[config.mk]
export PLATFORM = ihp-sg13g2
export DESIGN_NAME = reduce_seq_flat
export DESIGN_NICKNAME = d
export VERILOG_FILES = /design/src/rtl/reduce_seq_if.sv /design/src/rtl/reduce_seq.sv /design/src/flat_wrapper.sv
export SDC_FILE = /design/constraint.sdc
export NUM_CORES = 1
export LEC_CHECK = 0
export BUFFER_PORTS_ARGS = -buffer_cell sg13g2_buf_2
export CORE_MARGIN = 25
export CORE_UTILIZATION = 54
export CTS_CLUSTER_SIZE = 8
export DETAILED_ROUTE_END_ITERATION = 6
export GPL_TIMING_DRIVEN = 0
export PLACE_DENSITY_LB_ADDON = 0.05
export SLEW_MARGIN = 20
export SYNTH_ARGS = -nofsm -noshare
export SYNTH_HDL_FRONTEND = slang
export SYNTH_SLANG_ARGS = --single-unit
[constraint.sdc]
create_clock -name clk -period 1.1 [get_ports clk]
set_input_delay 0.22 -clock clk [delete_from_list [all_inputs] [get_ports clk]]
set_output_delay 0.22 -clock clk [all_outputs]
set_load 0.1 [all_outputs]
[src/rtl/reduce_seq_if.sv]
// Request/result handshake bundle for reduce_seq: vector + opcode in, 1-bit result out.
interface reduce_seq_if #(
    parameter int WIDTH = 32
);
    logic             in_valid;
    logic             in_ready;
    logic [WIDTH-1:0] in_data;
    logic [1:0]       in_op;
    logic             out_valid;
    logic             out_ready;
    logic             out_result;

    modport master (
        output in_valid, in_data, in_op, out_ready,
        input  in_ready, out_valid, out_result
    );

    modport slave (
        input  in_valid, in_data, in_op, out_ready,
        output in_ready, out_valid, out_result
    );
endinterface

[src/rtl/reduce_seq.sv]
// Sequential AND/OR/XOR/NAND reducer folding CHUNK bits per cycle; latency NCHUNK cycles accept-to-result.
// Single request in flight: in_ready low in RUN/DONE, result held until out_ready. Option: REDUCE_SEQ_EARLY_EXIT_EN.
module reduce_seq #(
    parameter int WIDTH = 32,
    parameter int CHUNK = 4
) (
    input  logic          clk,
    input  logic          rst_n,
    reduce_seq_if.slave   bus
);
    localparam int NCHUNK = (WIDTH + CHUNK - 1) / CHUNK;
    localparam int SW     = NCHUNK * CHUNK;
    localparam int CW     = $clog2(NCHUNK + 1);

    localparam logic [1:0] OP_AND  = 2'b00;
    localparam logic [1:0] OP_OR   = 2'b01;
    localparam logic [1:0] OP_XOR  = 2'b10;
    localparam logic [1:0] OP_NAND = 2'b11;

    typedef enum logic [1:0] {IDLE, RUN, DONE} state_t;

    state_t          state, state_nxt;
    logic [SW-1:0]   shreg;
    logic [SW-1:0]   shreg_init;
    logic [1:0]      op;
    logic            acc;
    logic            acc_nxt;
    logic [CW-1:0]   cnt;
    logic            ident_in;
    logic            last;
    logic            absorb;
    logic            accept;
    logic            in_ready_c;
    logic            out_valid_c;

    // Bits above WIDTH are preloaded with the identity so the last chunk folds as a no-op there.
    always_comb begin
        ident_in   = (bus.in_op == OP_AND) || (bus.in_op == OP_NAND);
        shreg_init = {SW{ident_in}};
        shreg_init[WIDTH-1:0] = bus.in_data;
    end

    always_comb begin
        acc_nxt = acc;
        case (op)
            OP_OR:   acc_nxt = acc | (|shreg[CHUNK-1:0]);
            OP_XOR:  acc_nxt = acc ^ (^shreg[CHUNK-1:0]);
            default: acc_nxt = acc & (&shreg[CHUNK-1:0]);
        endcase
    end

    assign last = (cnt == CW'(NCHUNK - 1));

`ifdef REDUCE_SEQ_EARLY_EXIT_EN
    // Once AND hits 0 or OR hits 1 the remaining chunks cannot change the result.
    always_comb begin
        absorb = 1'b0;
        case (op)
            OP_OR:   absorb = acc_nxt;
            OP_XOR:  absorb = 1'b0;
            default: absorb = ~acc_nxt;
        endcase
    end
`else
    assign absorb = 1'b0;
`endif

    always_ff @(posedge clk or negedge rst_n) begin
        if (!rst_n) begin
            state <= IDLE;
        end else begin
            state <= state_nxt;
        end
    end

    always_comb begin
        state_nxt   = state;
        accept      = 1'b0;
        in_ready_c  = 1'b0;
        out_valid_c = 1'b0;
        case (state)
            IDLE: begin
                in_ready_c = 1'b1;
                if (bus.in_valid) begin
                    accept    = 1'b1;
                    state_nxt = RUN;
                end
            end
            RUN: begin
                if (last || absorb) begin
                    state_nxt = DONE;
                end
            end
            DONE: begin
                out_valid_c = 1'b1;
                if (bus.out_ready) begin
                    state_nxt = IDLE;
                end
            end
            default: state_nxt = IDLE;
        endcase
    end

    always_ff @(posedge clk or negedge rst_n) begin
        if (!rst_n) begin
            shreg <= '0;
            op    <= OP_AND;
            acc   <= 1'b0;
            cnt   <= '0;
        end else if (accept) begin
            shreg <= shreg_init;
            op    <= bus.in_op;
            acc   <= ident_in;
            cnt   <= '0;
        end else if (state == RUN) begin
            shreg <= shreg >> CHUNK;
            acc   <= acc_nxt;
            cnt   <= cnt + CW'(1);
        end
    end

    assign bus.in_ready   = in_ready_c;
    assign bus.out_valid  = out_valid_c;
    // NAND is accumulated as AND and only inverted at the output.
    assign bus.out_result = out_valid_c & (acc ^ (op == OP_NAND));

endmodule
[src/flat_wrapper.sv]
// flat-port wrapper written by rule: the top's interface ports become plain ports
module reduce_seq_flat 
#(
    parameter int WIDTH = 32,
    parameter int CHUNK = 4
)
  (clk, rst_n, bus_in_valid, bus_in_data, bus_in_op, bus_out_ready, bus_in_ready, bus_out_valid, bus_out_result);
  reduce_seq_if #(.WIDTH(WIDTH)) bus_i ();
  input  logic clk;
  input  logic rst_n;
  input wire logic [$bits(bus_i.in_valid)-1:0] bus_in_valid;
  input wire logic [$bits(bus_i.in_data)-1:0] bus_in_data;
  input wire logic [$bits(bus_i.in_op)-1:0] bus_in_op;
  input wire logic [$bits(bus_i.out_ready)-1:0] bus_out_ready;
  output wire logic [$bits(bus_i.in_ready)-1:0] bus_in_ready;
  output wire logic [$bits(bus_i.out_valid)-1:0] bus_out_valid;
  output wire logic [$bits(bus_i.out_result)-1:0] bus_out_result;
  assign bus_i.in_valid = bus_in_valid;
  assign bus_i.in_data = bus_in_data;
  assign bus_i.in_op = bus_in_op;
  assign bus_i.out_ready = bus_out_ready;
  assign bus_in_ready = bus_i.in_ready;
  assign bus_out_valid = bus_i.out_valid;
  assign bus_out_result = bus_i.out_result;
  reduce_seq #(.WIDTH(WIDTH), .CHUNK(CHUNK)) u_core (.clk(clk), .rst_n(rst_n), .bus(bus_i));
endmodule
After elaboration in Yosys (flattened, before gate mapping)
Cells that the tools add are included.
{"block": "totals", "input_bits": 38, "reg_bits": 41, "wordCells": 44, "out_inout_bits": 3}
{"block": "classes", "mux": 15, "n_addsub": 1, "n_bitwise": 5, "n_eq_ne": 10, "n_reduce_logical": 8}
{"operator": "2-to-1 mux 32 bit", "count": 2}
{"operator": "== test 2 bit (second input constant)", "count": 4}
{"operator": "2-to-1 mux 4 bit", "count": 2}
{"operator": "2-to-1 mux 1 bit", "count": 6}
{"operator": "2-to-1 mux 2 bit", "count": 3}
{"operator": "case mux 2 bit (3 select lines)", "count": 1}
{"operator": "adder 4 x 1 -> 4 bit (second input constant)", "count": 1}
{"operator": "== test 2 x 1 -> 1 bit (second input constant)", "count": 2}
{"operator": "== test 4 x 3 -> 1 bit (second input constant)", "count": 1}
{"operator": "zero test 2 bit", "count": 2}
{"operator": "inequality test 2 bit (second input constant)", "count": 2}
{"operator": "AND reduction 4 bit", "count": 1}
{"operator": "OR reduction 4 bit", "count": 1}
{"operator": "parity 4 bit", "count": 1}
{"operator": "AND reduction 3 bit", "count": 1}
{"operator": "AND 1 bit", "count": 2}
{"operator": "inequality test 2 x 1 -> 1 bit (second input constant)", "count": 1}
{"operator": "case mux 1 bit (2 select lines)", "count": 1}
{"operator": "nonzero test 2 bit", "count": 1}
{"operator": "XOR 1 bit", "count": 2}
{"operator": "logical OR 1 bit", "count": 1}
{"operator": "OR 1 bit", "count": 1}

Logic depth before layout (Yosys ltp)
Gate-level depths: netlist of the first run.
{"block": "depth", "ltp_word": 5, "depth_mapped": 7, "ltp_nobuf": 5}

Worst setup path before layout of the first run
Ideal clock, no wire load.
{"block": "synth_timing", "path_kind": "flip-flop to flip-flop", "start": "reg u_core.state[0]", "end": "reg u_core.op[1]", "t_arrival_ps": 1078, "stages_incl_launch_ff": 6, "setup_ps": 122, "n_path_buf": 2, "required_time_ps": 978, "slack_ps": -100, "cell_sequence": "dfrbpq_1 nor2_2 and2_1 buf_8 buf_2 mux2_1"}
{"block": "synth_between", "elab_chain_cells": 2}
{"item": "from (decl)", "line_no": "reduce_seq.sv:22", "rtl": "state_t state, state_nxt;"}
{"item": "from (signal assigned)", "line_no": "reduce_seq.sv:72", "rtl": "state <= state_nxt;"}
{"item": "zero test 2 bit", "line_no": "reduce_seq.sv:81", "rtl": "case (state)"}
{"item": "2-to-1 mux 1 bit", "line_no": "reduce_seq.sv:81"}
{"item": "to (signal assigned)", "line_no": "reduce_seq.sv:112", "rtl": "op <= bus.in_op;"}
{"item": "to (decl)", "line_no": "reduce_seq.sv:25", "rtl": "logic [1:0] op;"}
Every way passes these cells.
A chain may end at the register's enable or synchronous reset.

Worst setup path in the final report of the first run
{"block": "layout_timing", "start": "reg u_core.op[1]", "end": "out bus_out_result"}
{"block": "layout_between", "elab_chain_cells": 3}
{"item": "== test 2 bit", "line_no": "reduce_seq.sv:125", "rtl": "assign bus.out_result = out_valid_c & (acc ^ (op == OP_NAND));"}
{"item": "XOR 1 bit", "line_no": "reduce_seq.sv:125"}
{"item": "AND 1 bit", "line_no": "reduce_seq.sv:125"}
{"item": "to (decl)", "line_no": "flat_wrapper.sv:17", "rtl": "output wire logic [$bits(bus_i.out_result)-1:0] bus_out_result;"}
Every way passes these cells.

==> flow_summary.yaml, run 1 <==
sta:
  drv_fanout: 0
  holdWs_ns: 0.137
  setup_slack_ns: 0.0745
  max_slew_margin_pct: 90.8
  tns_ns: 0
  post-route-min-period_ns: 1.03
  tightest_slew_ns: 0.231
  hold_viol: 0
  min_period_over_period_pct: 93.2
  rsz0062_at_grt: "false"
  drv_slew: 0
  clock.fmax_mhz: 975
  fin_skew_ns: 0.00527
  setup-violations-final: 0
floorplanning:
  start_util_pct: 57.0
  core_area_um2: 5950
  dieWidth_um: 129
  taps: 0
  fp.dieArea_um2: 16700
  num_rows: 20
  die_h_um: 129
  io_pins: 41
layout:
  fill_cells: 304
  final_nets: 299
  areaGrowthSynthToFinish_pct: 20.8
  register_area_um2: 2010
  multi_input_area_um2: 1250
  n_antenna_cell: 0
  drive_above_1_share_pct: 25.9
power_and_ir_drop:
  power_density_nw_per_um2: 1300
  p_sw_share_pct: 26.4
  p_clk_share_pct: 12.4
  ir_worst_vdd_uv: 17800
  leakage_nw: 138
  combPwrFrac_pct: 27.6
  intPower_w: 0.00391
  switchingPower_w: 0.00141
  total_power_w: 0.00532
  power.share.sequential_pct: 60.0
worst_setup_path:
  critPathKind: "reg -> out"
  cp_slowest_cell: "dfrbpq_2"
  cpLargestDelayFamily: "flip-flops"
  worst-path-buf-inv: 1
  crit_chain: "nand2_1 > xor2_1 > nor2_2 > buf_8"
  slowest_delay_ns: 0.21
  worstPathRequired_ns: 0.88
  cp_max_fo: 5
  critPathLaunchType: "flop"
  endpoint_kind: "output port"
  crit_arrival_ns: 0.81
logic_synthesis:
  synthCells: 193
  synth_area_um2: 3390
  ys_seq_area_share_pct: 59.2
  synth_area_per_cell_um2: 17.6
  yosys.area.top_type: "dfrbpq_1"
  synth_area_leaders: "dfrbpq_1, nand2_1, a22oi_1, o21ai_1, buf_2"
  ys_ff_latch: 41
  synth.net_count: 231
  yosysWarnings: 1
  synth_top_area_share_pct: 59.2
  ys_types: 26
drt:
  wl_per_cell_um: 24.7
  drt-total-wl_mm: 6.57
  first_iter_violations: 111
  route.detailed.drc: 0
  vias_per_cell: 5.84
  antenna_left: 0
  dr.pass1.iters: 4
  vias: 1553
grt:
  grt_pass1_wl_mm: 10.5
  gr-usage-all-layers_pct: 5.83
  antenna_found_initial: 0
  grt-ovfl-total: 0
  grt_max_degree: 9
  grt_pass1_vias: 1609
run_status:
  status: "complete, no violations"
clock_network:
  clockBufferDepth: 2
  root_buffer: "buf_4"
  path_clk_slew_ns: 0.04
  cts_tree: "done"
  post_cts.repair.setup_buffers: 0
  numCtsBuffers: 9
  htreeDepth: 3
  ctsHoldBuffers: 0
  cts_sinks: 41
  insertion_delay_ns: 0.23
place:
  gp_routability_congestion: 0.503
  dp_hpwl_mm: 5.24
  pre_cts_ws_ns: 0.0371
  port_buffers: 40
job:
  cap_violations: 0
hold_path:
  holdCritPathClass: "in -> reg"
power groups by stage:
stage | clock network, W | logic (W) | registers (W)
detailed placement | 0 | 0.00144 | 0.00321
floorplan | 0 | 0.00107 | 0.00313
finish | 0.000659 | 0.00147 | 0.00319
CTS | 0.000673 | 0.00146 | 0.00319
global placement | 0 | 0.00131 | 0.00318
global route | 0.000739 | 0.00165 | 0.00325
final cells by class:
| class | count | share of cell area, % |
|---|---|---|
| Buffer | 12 | 3.41 |
| Clock buffer | 9 | 3.18 |
| Clock inverter | 7 | 0.929 |
| Inverter | 3 | 0.398 |
| Multi-Input combinational cell | 137 | 30.5 |
| Sequential cell | 41 | 49.0 |
| Timing Repair Buffer | 57 | 12.6 |
registers in the layout, indices dropped and copies added, names as in the netlist:
signal	cells
u_core.shreg	32
u_core.cnt	4
u_core.op	2
u_core.state	2
u_core.acc	1
synth_stat cells:
cell type   n
nand2b_1    2
nand4_1     2
and2_1      2
a22oi_1    28
nor4_1      1
mux2_1      2
a221oi_1    1
nor3_1      1
buf_4       1
xnor2_1     4
dfrbpq_1   41
nor2_2      2
buf_1       3
nand3b_1    1
nand2_1    67
xor2_1      3
o21ai_1    10
buf_8       1
a21o_1      2
nor2b_1     2
nand3_1     1
buf_2       7
or2_1       1
nor2_1      4
a21oi_1     1
inv_1       3
cells in the final DEF, fill, tap and decap left out:
master,n
a21o_1,2
a21oi_1,1
a221oi_1,1
a22oi_1,28
and2_1,2
buf_1,14
buf_2,50
buf_4,11
buf_8,3
dfrbpq_1,39
dfrbpq_2,2
inv_1,10
mux2_1,2
nand2_1,67
nand2b_1,2
nand3_1,1
nand3b_1,1
nand4_1,2
nor2_1,3
nor2_2,3
nor2b_1,2
nor3_1,1
nor4_1,1
o21ai_1,10
or2_1,1
xnor2_1,4
xor2_1,3
what timing repair did:
action	CTS	global route
gates resized for setup	2	7
setup endpoints to repair	1	20
pin swaps	0	0
hold endpoints to repair	0	0
cell families (layout without fill, tap and decap cells):
logic type                after synthesis  in the layout  synth area share, %
buffers and inverters                  15             88                 4.12
AOI/OAI and AO/OA                      42             42                 13.1
DFF                                    41             41                 59.2
and+or+nand+nor                        86             86                 19.6
xor gates and xnor gates                7              7                 2.99
muxes                                   2              2                 1.07
routing by layer:
| layer | share of wire (%) | wire [um] | track usage (%) | up-vias |
|---|---|---|---|---|
| Metal1 | - | - | - | 838 |
| Metal2 | 57 | 3740 | 15.8 | 682 |
| Metal3 | 41 | 2660 | 8.36 | 33 |
| Metal4 | 2.5 | 164 | 0 | 0 |
| Metal5 | 0 | 0 | 0 | - |
final timing paths:
| kind | cells after the start | endpoint | slack [ns] | startpoint |
|---|---|---|---|---|
| max in group asynchronous | 3 | u_core.cnt[2]$_DFFE_PN0P_ | 0.46 | rst_n |
| hold / removal | 2 | u_core.state[1]$_DFFE_PN0P_ | 0.14 | bus_out_ready |
| setup reg to reg | 6 | u_core.shreg[4]$_DFFE_PN0P_ | 0.11 | u_core.state[0]$_DFFE_PN0P_ |
| setup / recovery | 4 | bus_out_result | 0.07 | u_core.op[1]$_DFFE_PN0P_ |
| min in group asynchronous | 2 | u_core.shreg[29]$_DFFE_PN0P_ | 0.30 | rst_n |
| hold reg to reg | 2 | u_core.shreg[14]$_DFFE_PN0P_ | 0.29 | u_core.shreg[14]$_DFFE_PN0P_ |
per-stage QoR:
| step | util [%] | std cells | cell area (um^2) |
|---|---|---|---|
| final | 68.9 | 266 | 4100 |
| after CTS | 68.7 | 266 | 4090 |
| after global placement | 63.5 | 233 | 3780 |
| after detailed placement | 65.6 | 250 | 3900 |
| after floorplan | - | 193 | 3420 |
| after global routing | 68.9 | 266 | 4100 |
Note: power is estimated with default switching activity, not from simulation.
==> inputs of run 2 (changes only) <==
--- a/config.mk
+++ b/config.mk
@@ -7,7 +7,7 @@
 export LEC_CHECK = 0
 export BUFFER_PORTS_ARGS = -buffer_cell sg13g2_buf_2
 export CORE_MARGIN = 25
-export CORE_UTILIZATION = 54
+export CORE_UTILIZATION = 50
 export CTS_CLUSTER_SIZE = 8
 export DETAILED_ROUTE_END_ITERATION = 6
 export GPL_TIMING_DRIVEN = 0
==> run 2 against run 1 <==
Against the previous run:
- final cell count unchanged
- maximum frequency down 0.41%
- routed wire length up 1.5%
- critical path type unchanged
- combinational power about the same
- critical endpoint unchanged
- critical path depth unchanged
- clock power about the same
- largest power group unchanged
- setup slack worse by 0.0042 ns
- largest cell class unchanged
==> flow_summary.yaml, run 2 (same netlist as run 1, synthesis figures left out) <==
run_status:
  status: "complete, no violations"
grt:
  grt-ovfl-total: 0
  gr-usage-all-layers_pct: 5.53
  antenna_found_initial: 0
  grt_pass1_wl_mm: 10.5
  grt_pass1_vias: 1667
  grt_max_degree: 9
floorplanning:
  core_area_um2: 6480
  fp.dieArea_um2: 17500
  dieWidth_um: 132
  die_h_um: 132
  num_rows: 21
  start_util_pct: 52.4
  io_pins: 41
  taps: 0
sta:
  hold_viol: 0
  drv_fanout: 0
  min_period_over_period_pct: 93.6
  holdWs_ns: 0.139
  clock.fmax_mhz: 971
  tightest_slew_ns: 0.246
  max_slew_margin_pct: 90.2
  fin_skew_ns: 0.00506
  post-route-min-period_ns: 1.03
  rsz0062_at_grt: "false"
  drv_slew: 0
  setup-violations-final: 0
place:
  port_buffers: 40
  dpl.cell_count: 250
  gp_routability_congestion: 0.495
  postPlaceCellArea_um2: 3900
  dp_hpwl_mm: 5.29
layout:
  biggestRegsByFlops: "u_core.shreg (32), u_core.cnt (4)"
  final_nets: 299
  drive_above_1_share_pct: 25.9
  layout_commonest_cell: "nand2_1"
  fin_util_pct: 63.3
  areaGrowthSynthToFinish_pct: 20.8
  fin_area_um2: 4100
  largest_reg_flops: 32
  n_antenna_cell: 0
  fin_cells: 266
  regMostFlops: "u_core.shreg"
  final_cell_mix: "nand2_1, buf_2, dfrbpq_1"
power_and_ir_drop:
  switchingPower_w: 0.00141
  p_clk_share_pct: 12.4
  ir_worst_vdd_uv: 10300
  leakage_nw: 168
  power_density_nw_per_um2: 1300
  intPower_w: 0.00391
  total_power_w: 0.00533
  combPwrFrac_pct: 27.5
  power.share.sequential_pct: 60.1
  p_sw_share_pct: 26.5
drt:
  dr.pass1.iters: 4
  wl_metal2_mm: 3.81
  wl_metal4_um: 122
  antenna_left: 0
  vias: 1555
  first_iter_violations: 79
  wl_per_cell_um: 25.1
  vias_per_cell: 5.85
  route.detailed.drc: 0
  dr_wl_metal3_mm: 2.74
  drt-total-wl_mm: 6.67
worst_setup_path:
  critPathKind: "reg -> out"
  critPathLaunchType: "flop"
  cp_max_fo: 4
  crit_arrival_ns: 0.81
  endpoint_kind: "output port"
  worstPathRequired_ns: 0.88
hold_path:
  holdCritPathClass: "in -> reg"
clock_network:
  path_clk_slew_ns: 0.04
  htreeDepth: 3
  insertion_delay_ns: 0.23
  numCtsBuffers: 9
  cts_tree: "done"
  cts_sinks: 41
  root_buffer: "buf_4"
  clockBufferDepth: 2
job:
  cap_violations: 0
==> run 2: through the flow <==
step                      setup WS (ns)  setup TNS (ns)
after floorplan                 -0.0690           -1.27
after global placement            0.162               0
after detailed placement         0.0427               0
after CTS                        0.0250               0
after global routing            0.00117               0
final                            0.0703               0
==> run 2: worst paths after layout <==
check	startpoint	end	slack, ns	depth (start not counted)
worst min register to register	u_core.shreg[9]$_DFFE_PN0P_	u_core.shreg[9]$_DFFE_PN0P_	0.29	2
max in group asynchronous	rst_n	u_core.cnt[3]$_DFFE_PN0P_	0.43	3
worst max register to register	u_core.state[0]$_DFFE_PN0P_	u_core.shreg[0]$_DFFE_PN0P_	0.11	8
min in group asynchronous	rst_n	u_core.shreg[31]$_DFFE_PN0P_	0.28	2
worst max-delay path	u_core.op[0]$_DFFE_PN0P_	bus_out_result	0.07	4
worst min-delay path	bus_out_ready	u_core.state[1]$_DFFE_PN0P_	0.14	2
==> run 2: per-layer routing <==
layer,part of all wire [%],up-vias,global-route usage [%]
Metal1,-,831,-
Metal2,57,698,14.9
Metal3,41,26,8.03
Metal4,1.8,0,0
Metal5,0,-,0
==> run 2: critical path, stage by stage, from the launching register on <==
cell      delay, ns
dfrbpq_1       0.22
nand2_1        0.07
xor2_1         0.11
nor2_2         0.07
buf_8          0.12
==> run 2: cell type report <==
class	count	area, um^2
fill	356	2380
sequential	41	2020
multi-input combinational	137	1250
timing repair buffer	57	512
buffer	12	140
clock buffer	9	131
clock inverter	7	38.1
inverter	3	16.3
==> run 2: repair_timing <==
item,CTS,global route
endpoints found under the setup margin,1,15
setup buffers,0,0
resized for setup,2,7
hold buffers,0,0
hold endpoints to repair,0,0
pin swaps,0,2
==> run 2: power groups by stage <==
stage,clock network (W),logic [W],registers [W]
finish,0.000661,0.00146,0.00320
global route,0.000760,0.00163,0.00325
detailed placement,0,0.00145,0.00322
global placement,0,0.00131,0.00319
floorplan,0,0.00107,0.00313
CTS,0.000684,0.00146,0.00319
==> inputs of run 3 (changes only) <==
--- a/config.mk
+++ b/config.mk
@@ -5,6 +5,7 @@
 export SDC_FILE = /design/constraint.sdc
 export NUM_CORES = 1
 export LEC_CHECK = 0
+export ABC_AREA = 1
 export BUFFER_PORTS_ARGS = -buffer_cell sg13g2_buf_2
 export CORE_MARGIN = 25
 export CORE_UTILIZATION = 50
==> run 3 against run 2 <==
Against the previous run:
- clock skew increased by 0.0031 ns
- hold slack improved by 0.029 ns
- critical path depth unchanged
- sequential share of layout area decreased by 2.9 points
- final cell count increased by 11%
- synthesized cell count increased by 12%
- core utilization increased by 3.3 points
- clock power increased by 2%
- largest cell class unchanged
- highest routed layer unchanged
==> flow_summary.yaml, run 3 <==
run_status:
  status: "complete, no violations"
sta:
  rsz0062_at_grt: "true"
  drv_fanout: 0
  max_slew_margin_pct: 90.5
  min_period_over_period_pct: 95.8
  setup-violations-final: 0
  clock.fmax_mhz: 949
  tns_ns: 0
  hold_viol: 0
  tightest_slew_ns: 0.238
  drv_slew: 0
  post-route-min-period_ns: 1.05
  setup_slack_ns: 0.0464
  fin_skew_ns: 0.00815
grt:
  grt_pass1_wl_mm: 10.7
  grt_pass1_vias: 1746
  grt_max_degree: 9
  grt-ovfl-total: 0
  antenna_found_initial: 0
  gr-usage-all-layers_pct: 5.49
clock_network:
  path_clk_slew_ns: 0.04
  insertion_delay_ns: 0.23
  cts_tree: "done"
  ctsHoldBuffers: 0
  clockBufferDepth: 2
  cts_sinks: 41
  htreeDepth: 3
  numCtsBuffers: 9
  root_buffer: "buf_4"
place:
  dp_hpwl_mm: 5.31
  gp_routability_congestion: 0.511
  postPlaceCellArea_um2: 4030
  pre_cts_ws_ns: -0.368
  dpl.cell_count: 273
  port_buffers: 40
floorplanning:
  core_area_um2: 6550
  taps: 0
  dieWidth_um: 133
  io_pins: 41
  start_util_pct: 52.9
  fp.dieArea_um2: 17800
  die_h_um: 133
  num_rows: 21
layout:
  final_cell_mix: "inv_1, buf_2, dfrbpq_1"
  fin_area_um2: 4360
  final_nets: 328
  fin_cells: 295
  regMostFlops: "u_core.shreg"
  drive_above_1_share_pct: 25.4
  largest_reg_flops: 32
  fill_cells: 335
  layout_commonest_cell: "inv_1"
  biggestRegsByFlops: "u_core.shreg (32), u_core.cnt (4)"
  areaGrowthSynthToFinish_pct: 25.9
  fin_util_pct: 66.6
  n_antenna_cell: 0
drt:
  wl_metal2_mm: 3.70
  vias: 1655
  drt-total-wl_mm: 6.87
  first_iter_violations: 91
  wl_metal4_um: 99
  route.detailed.drc: 0
  dr.pass1.iters: 4
  wl_per_cell_um: 23.3
  antenna_left: 0
  dr_wl_metal3_mm: 3.07
  vias_per_cell: 5.61
worst_setup_path:
  worst-r2r-setup-slack_ns: 0.09
  critPathLaunchType: "flop"
  reg2reg_to: "u_core.shreg[27]$_DFFE_PN0P_"
  reg2reg_from: "u_core.state[0]$_DFFE_PN0P_"
  cp_max_fo: 3
  endpoint_kind: "output port"
  reg2reg_depth: 9
  crit_arrival_ns: 0.83
  critPathKind: "reg -> out"
  worstPathRequired_ns: 0.88
power_and_ir_drop:
  leakage_nw: 166
  power_density_nw_per_um2: 1360
  ir_worst_vdd_uv: 11500
logic_synthesis:
  synth_area_per_cell_um2: 16.0
  yosysWarnings: 1
  synth.net_count: 254
  ys_seq_area_share_pct: 58.0
  synth_top_area_share_pct: 58.0
  synth_area_leaders: "dfrbpq_1, a22oi_1, o21ai_1, inv_1, nand2_1"
  ys_types: 20
  synthMostInstantiatedCell: "inv_1"
  synthCells: 216
  yosys.area.top_type: "dfrbpq_1"
  synth_area_um2: 3470
  ys_dominant_reg_cell: "dfrbpq_1"
  ys_ff_latch: 41
  synthTopCellsByCount: "inv_1, dfrbpq_1, o21ai_1, a22oi_1, nand2_1"
hold_path:
  holdCritPathClass: "in -> reg"
  holdPathEnd: "u_core.shreg[29]$_DFFE_PN0P_"
  min_from: "bus_in_data[29]"
  holdPathStages: 3
job:
  cap_violations: 0
[run 3: cell count changes after synthesis, sizes merged, moves of 3 or more]
cell,delta
nand2,-47
inv,+46
nor2,+6
o21ai,+25
a21oi,+7
xnor2,-4
xor2,-3
[run 3: timing repair]
action / 4_1_cts / 5_1_grt
setup buffers: 2 / 5
endpoints found under the setup margin: 27 / 18
resized for setup: 14 / 12
pin swaps: 1 / 7
[run 3: kinds of logic after synthesis]
group	count (synthesis)	synth area share, %
flops	41	58.0
buf+inv	59	11.4
simple gates	43	9.95
compound gates	73	20.7
[run 3: how the worst max path moves through the flow]
stage                                 from                            to  cells after the start
5_1_grt           u_core.op[0]$_DFFE_PN0P_                bus_out_result                      3
4_1_cts        u_core.state[0]$_DFFE_PN0P_  u_core.shreg[23]$_DFFE_PN0P_                     10
2_1_floorplan  u_core.state[0]$_DFFE_PN0P_  u_core.shreg[19]$_DFFE_PN0P_                      8
3_3_place_gp                  bus_in_valid  u_core.shreg[27]$_DFFE_PN0P_                      8
3_5_place_dp                  bus_in_valid  u_core.shreg[23]$_DFFE_PN0P_                     10
6_report          u_core.op[0]$_DFFE_PN0P_                bus_out_result                      4
[run 3: metal layers]
layer	GRT usage [%]	vias up	part of all wire (%)
Metal3	9.14	25	45
Metal4	0	0	1.4
Metal2	13.3	726	54
Metal1	-	904	-
Metal5	0	-	0
[run 3: through the flow]
step	power (W)	hold slack, ns
floorplan	0.00453	0.269
global placement	0.00490	0.281
detailed placement	0.00505	0.288
CTS	0.00580	0.161
global route	0.00632	0.145
finish	0.00595	0.168
[run 3: area by class of cell]
cell class              count  area [um^2]  area share (%)
inverters                  49          274            6.28
multi-input cells         116         1090            24.9
plain buffers               9          140            3.20
repair buffers             64          679            15.6
flip-flops and latches     41         2020            46.2
clock buffers               9          131            2.99
clock inverters             7         38.1           0.873
[run 3: critical path, cell delays in order (launching register included)]
cell and delay, ns:
dfrbpq_1 0.20, inv_1 0.07, nor3_1 0.06, nor4_2 0.12, buf_8 0.15
[run 3: power breakdown]
| part | switching, W | internal (W) | total [W] |
|---|---|---|---|
| clock network | 0.000357 | 0.000320 | 0.000677 |
| registers | 0.000238 | 0.00297 | 0.00321 |
| logic | 0.00113 | 0.000927 | 0.00206 |
| total | 0.00173 | 0.00422 | 0.00595 |
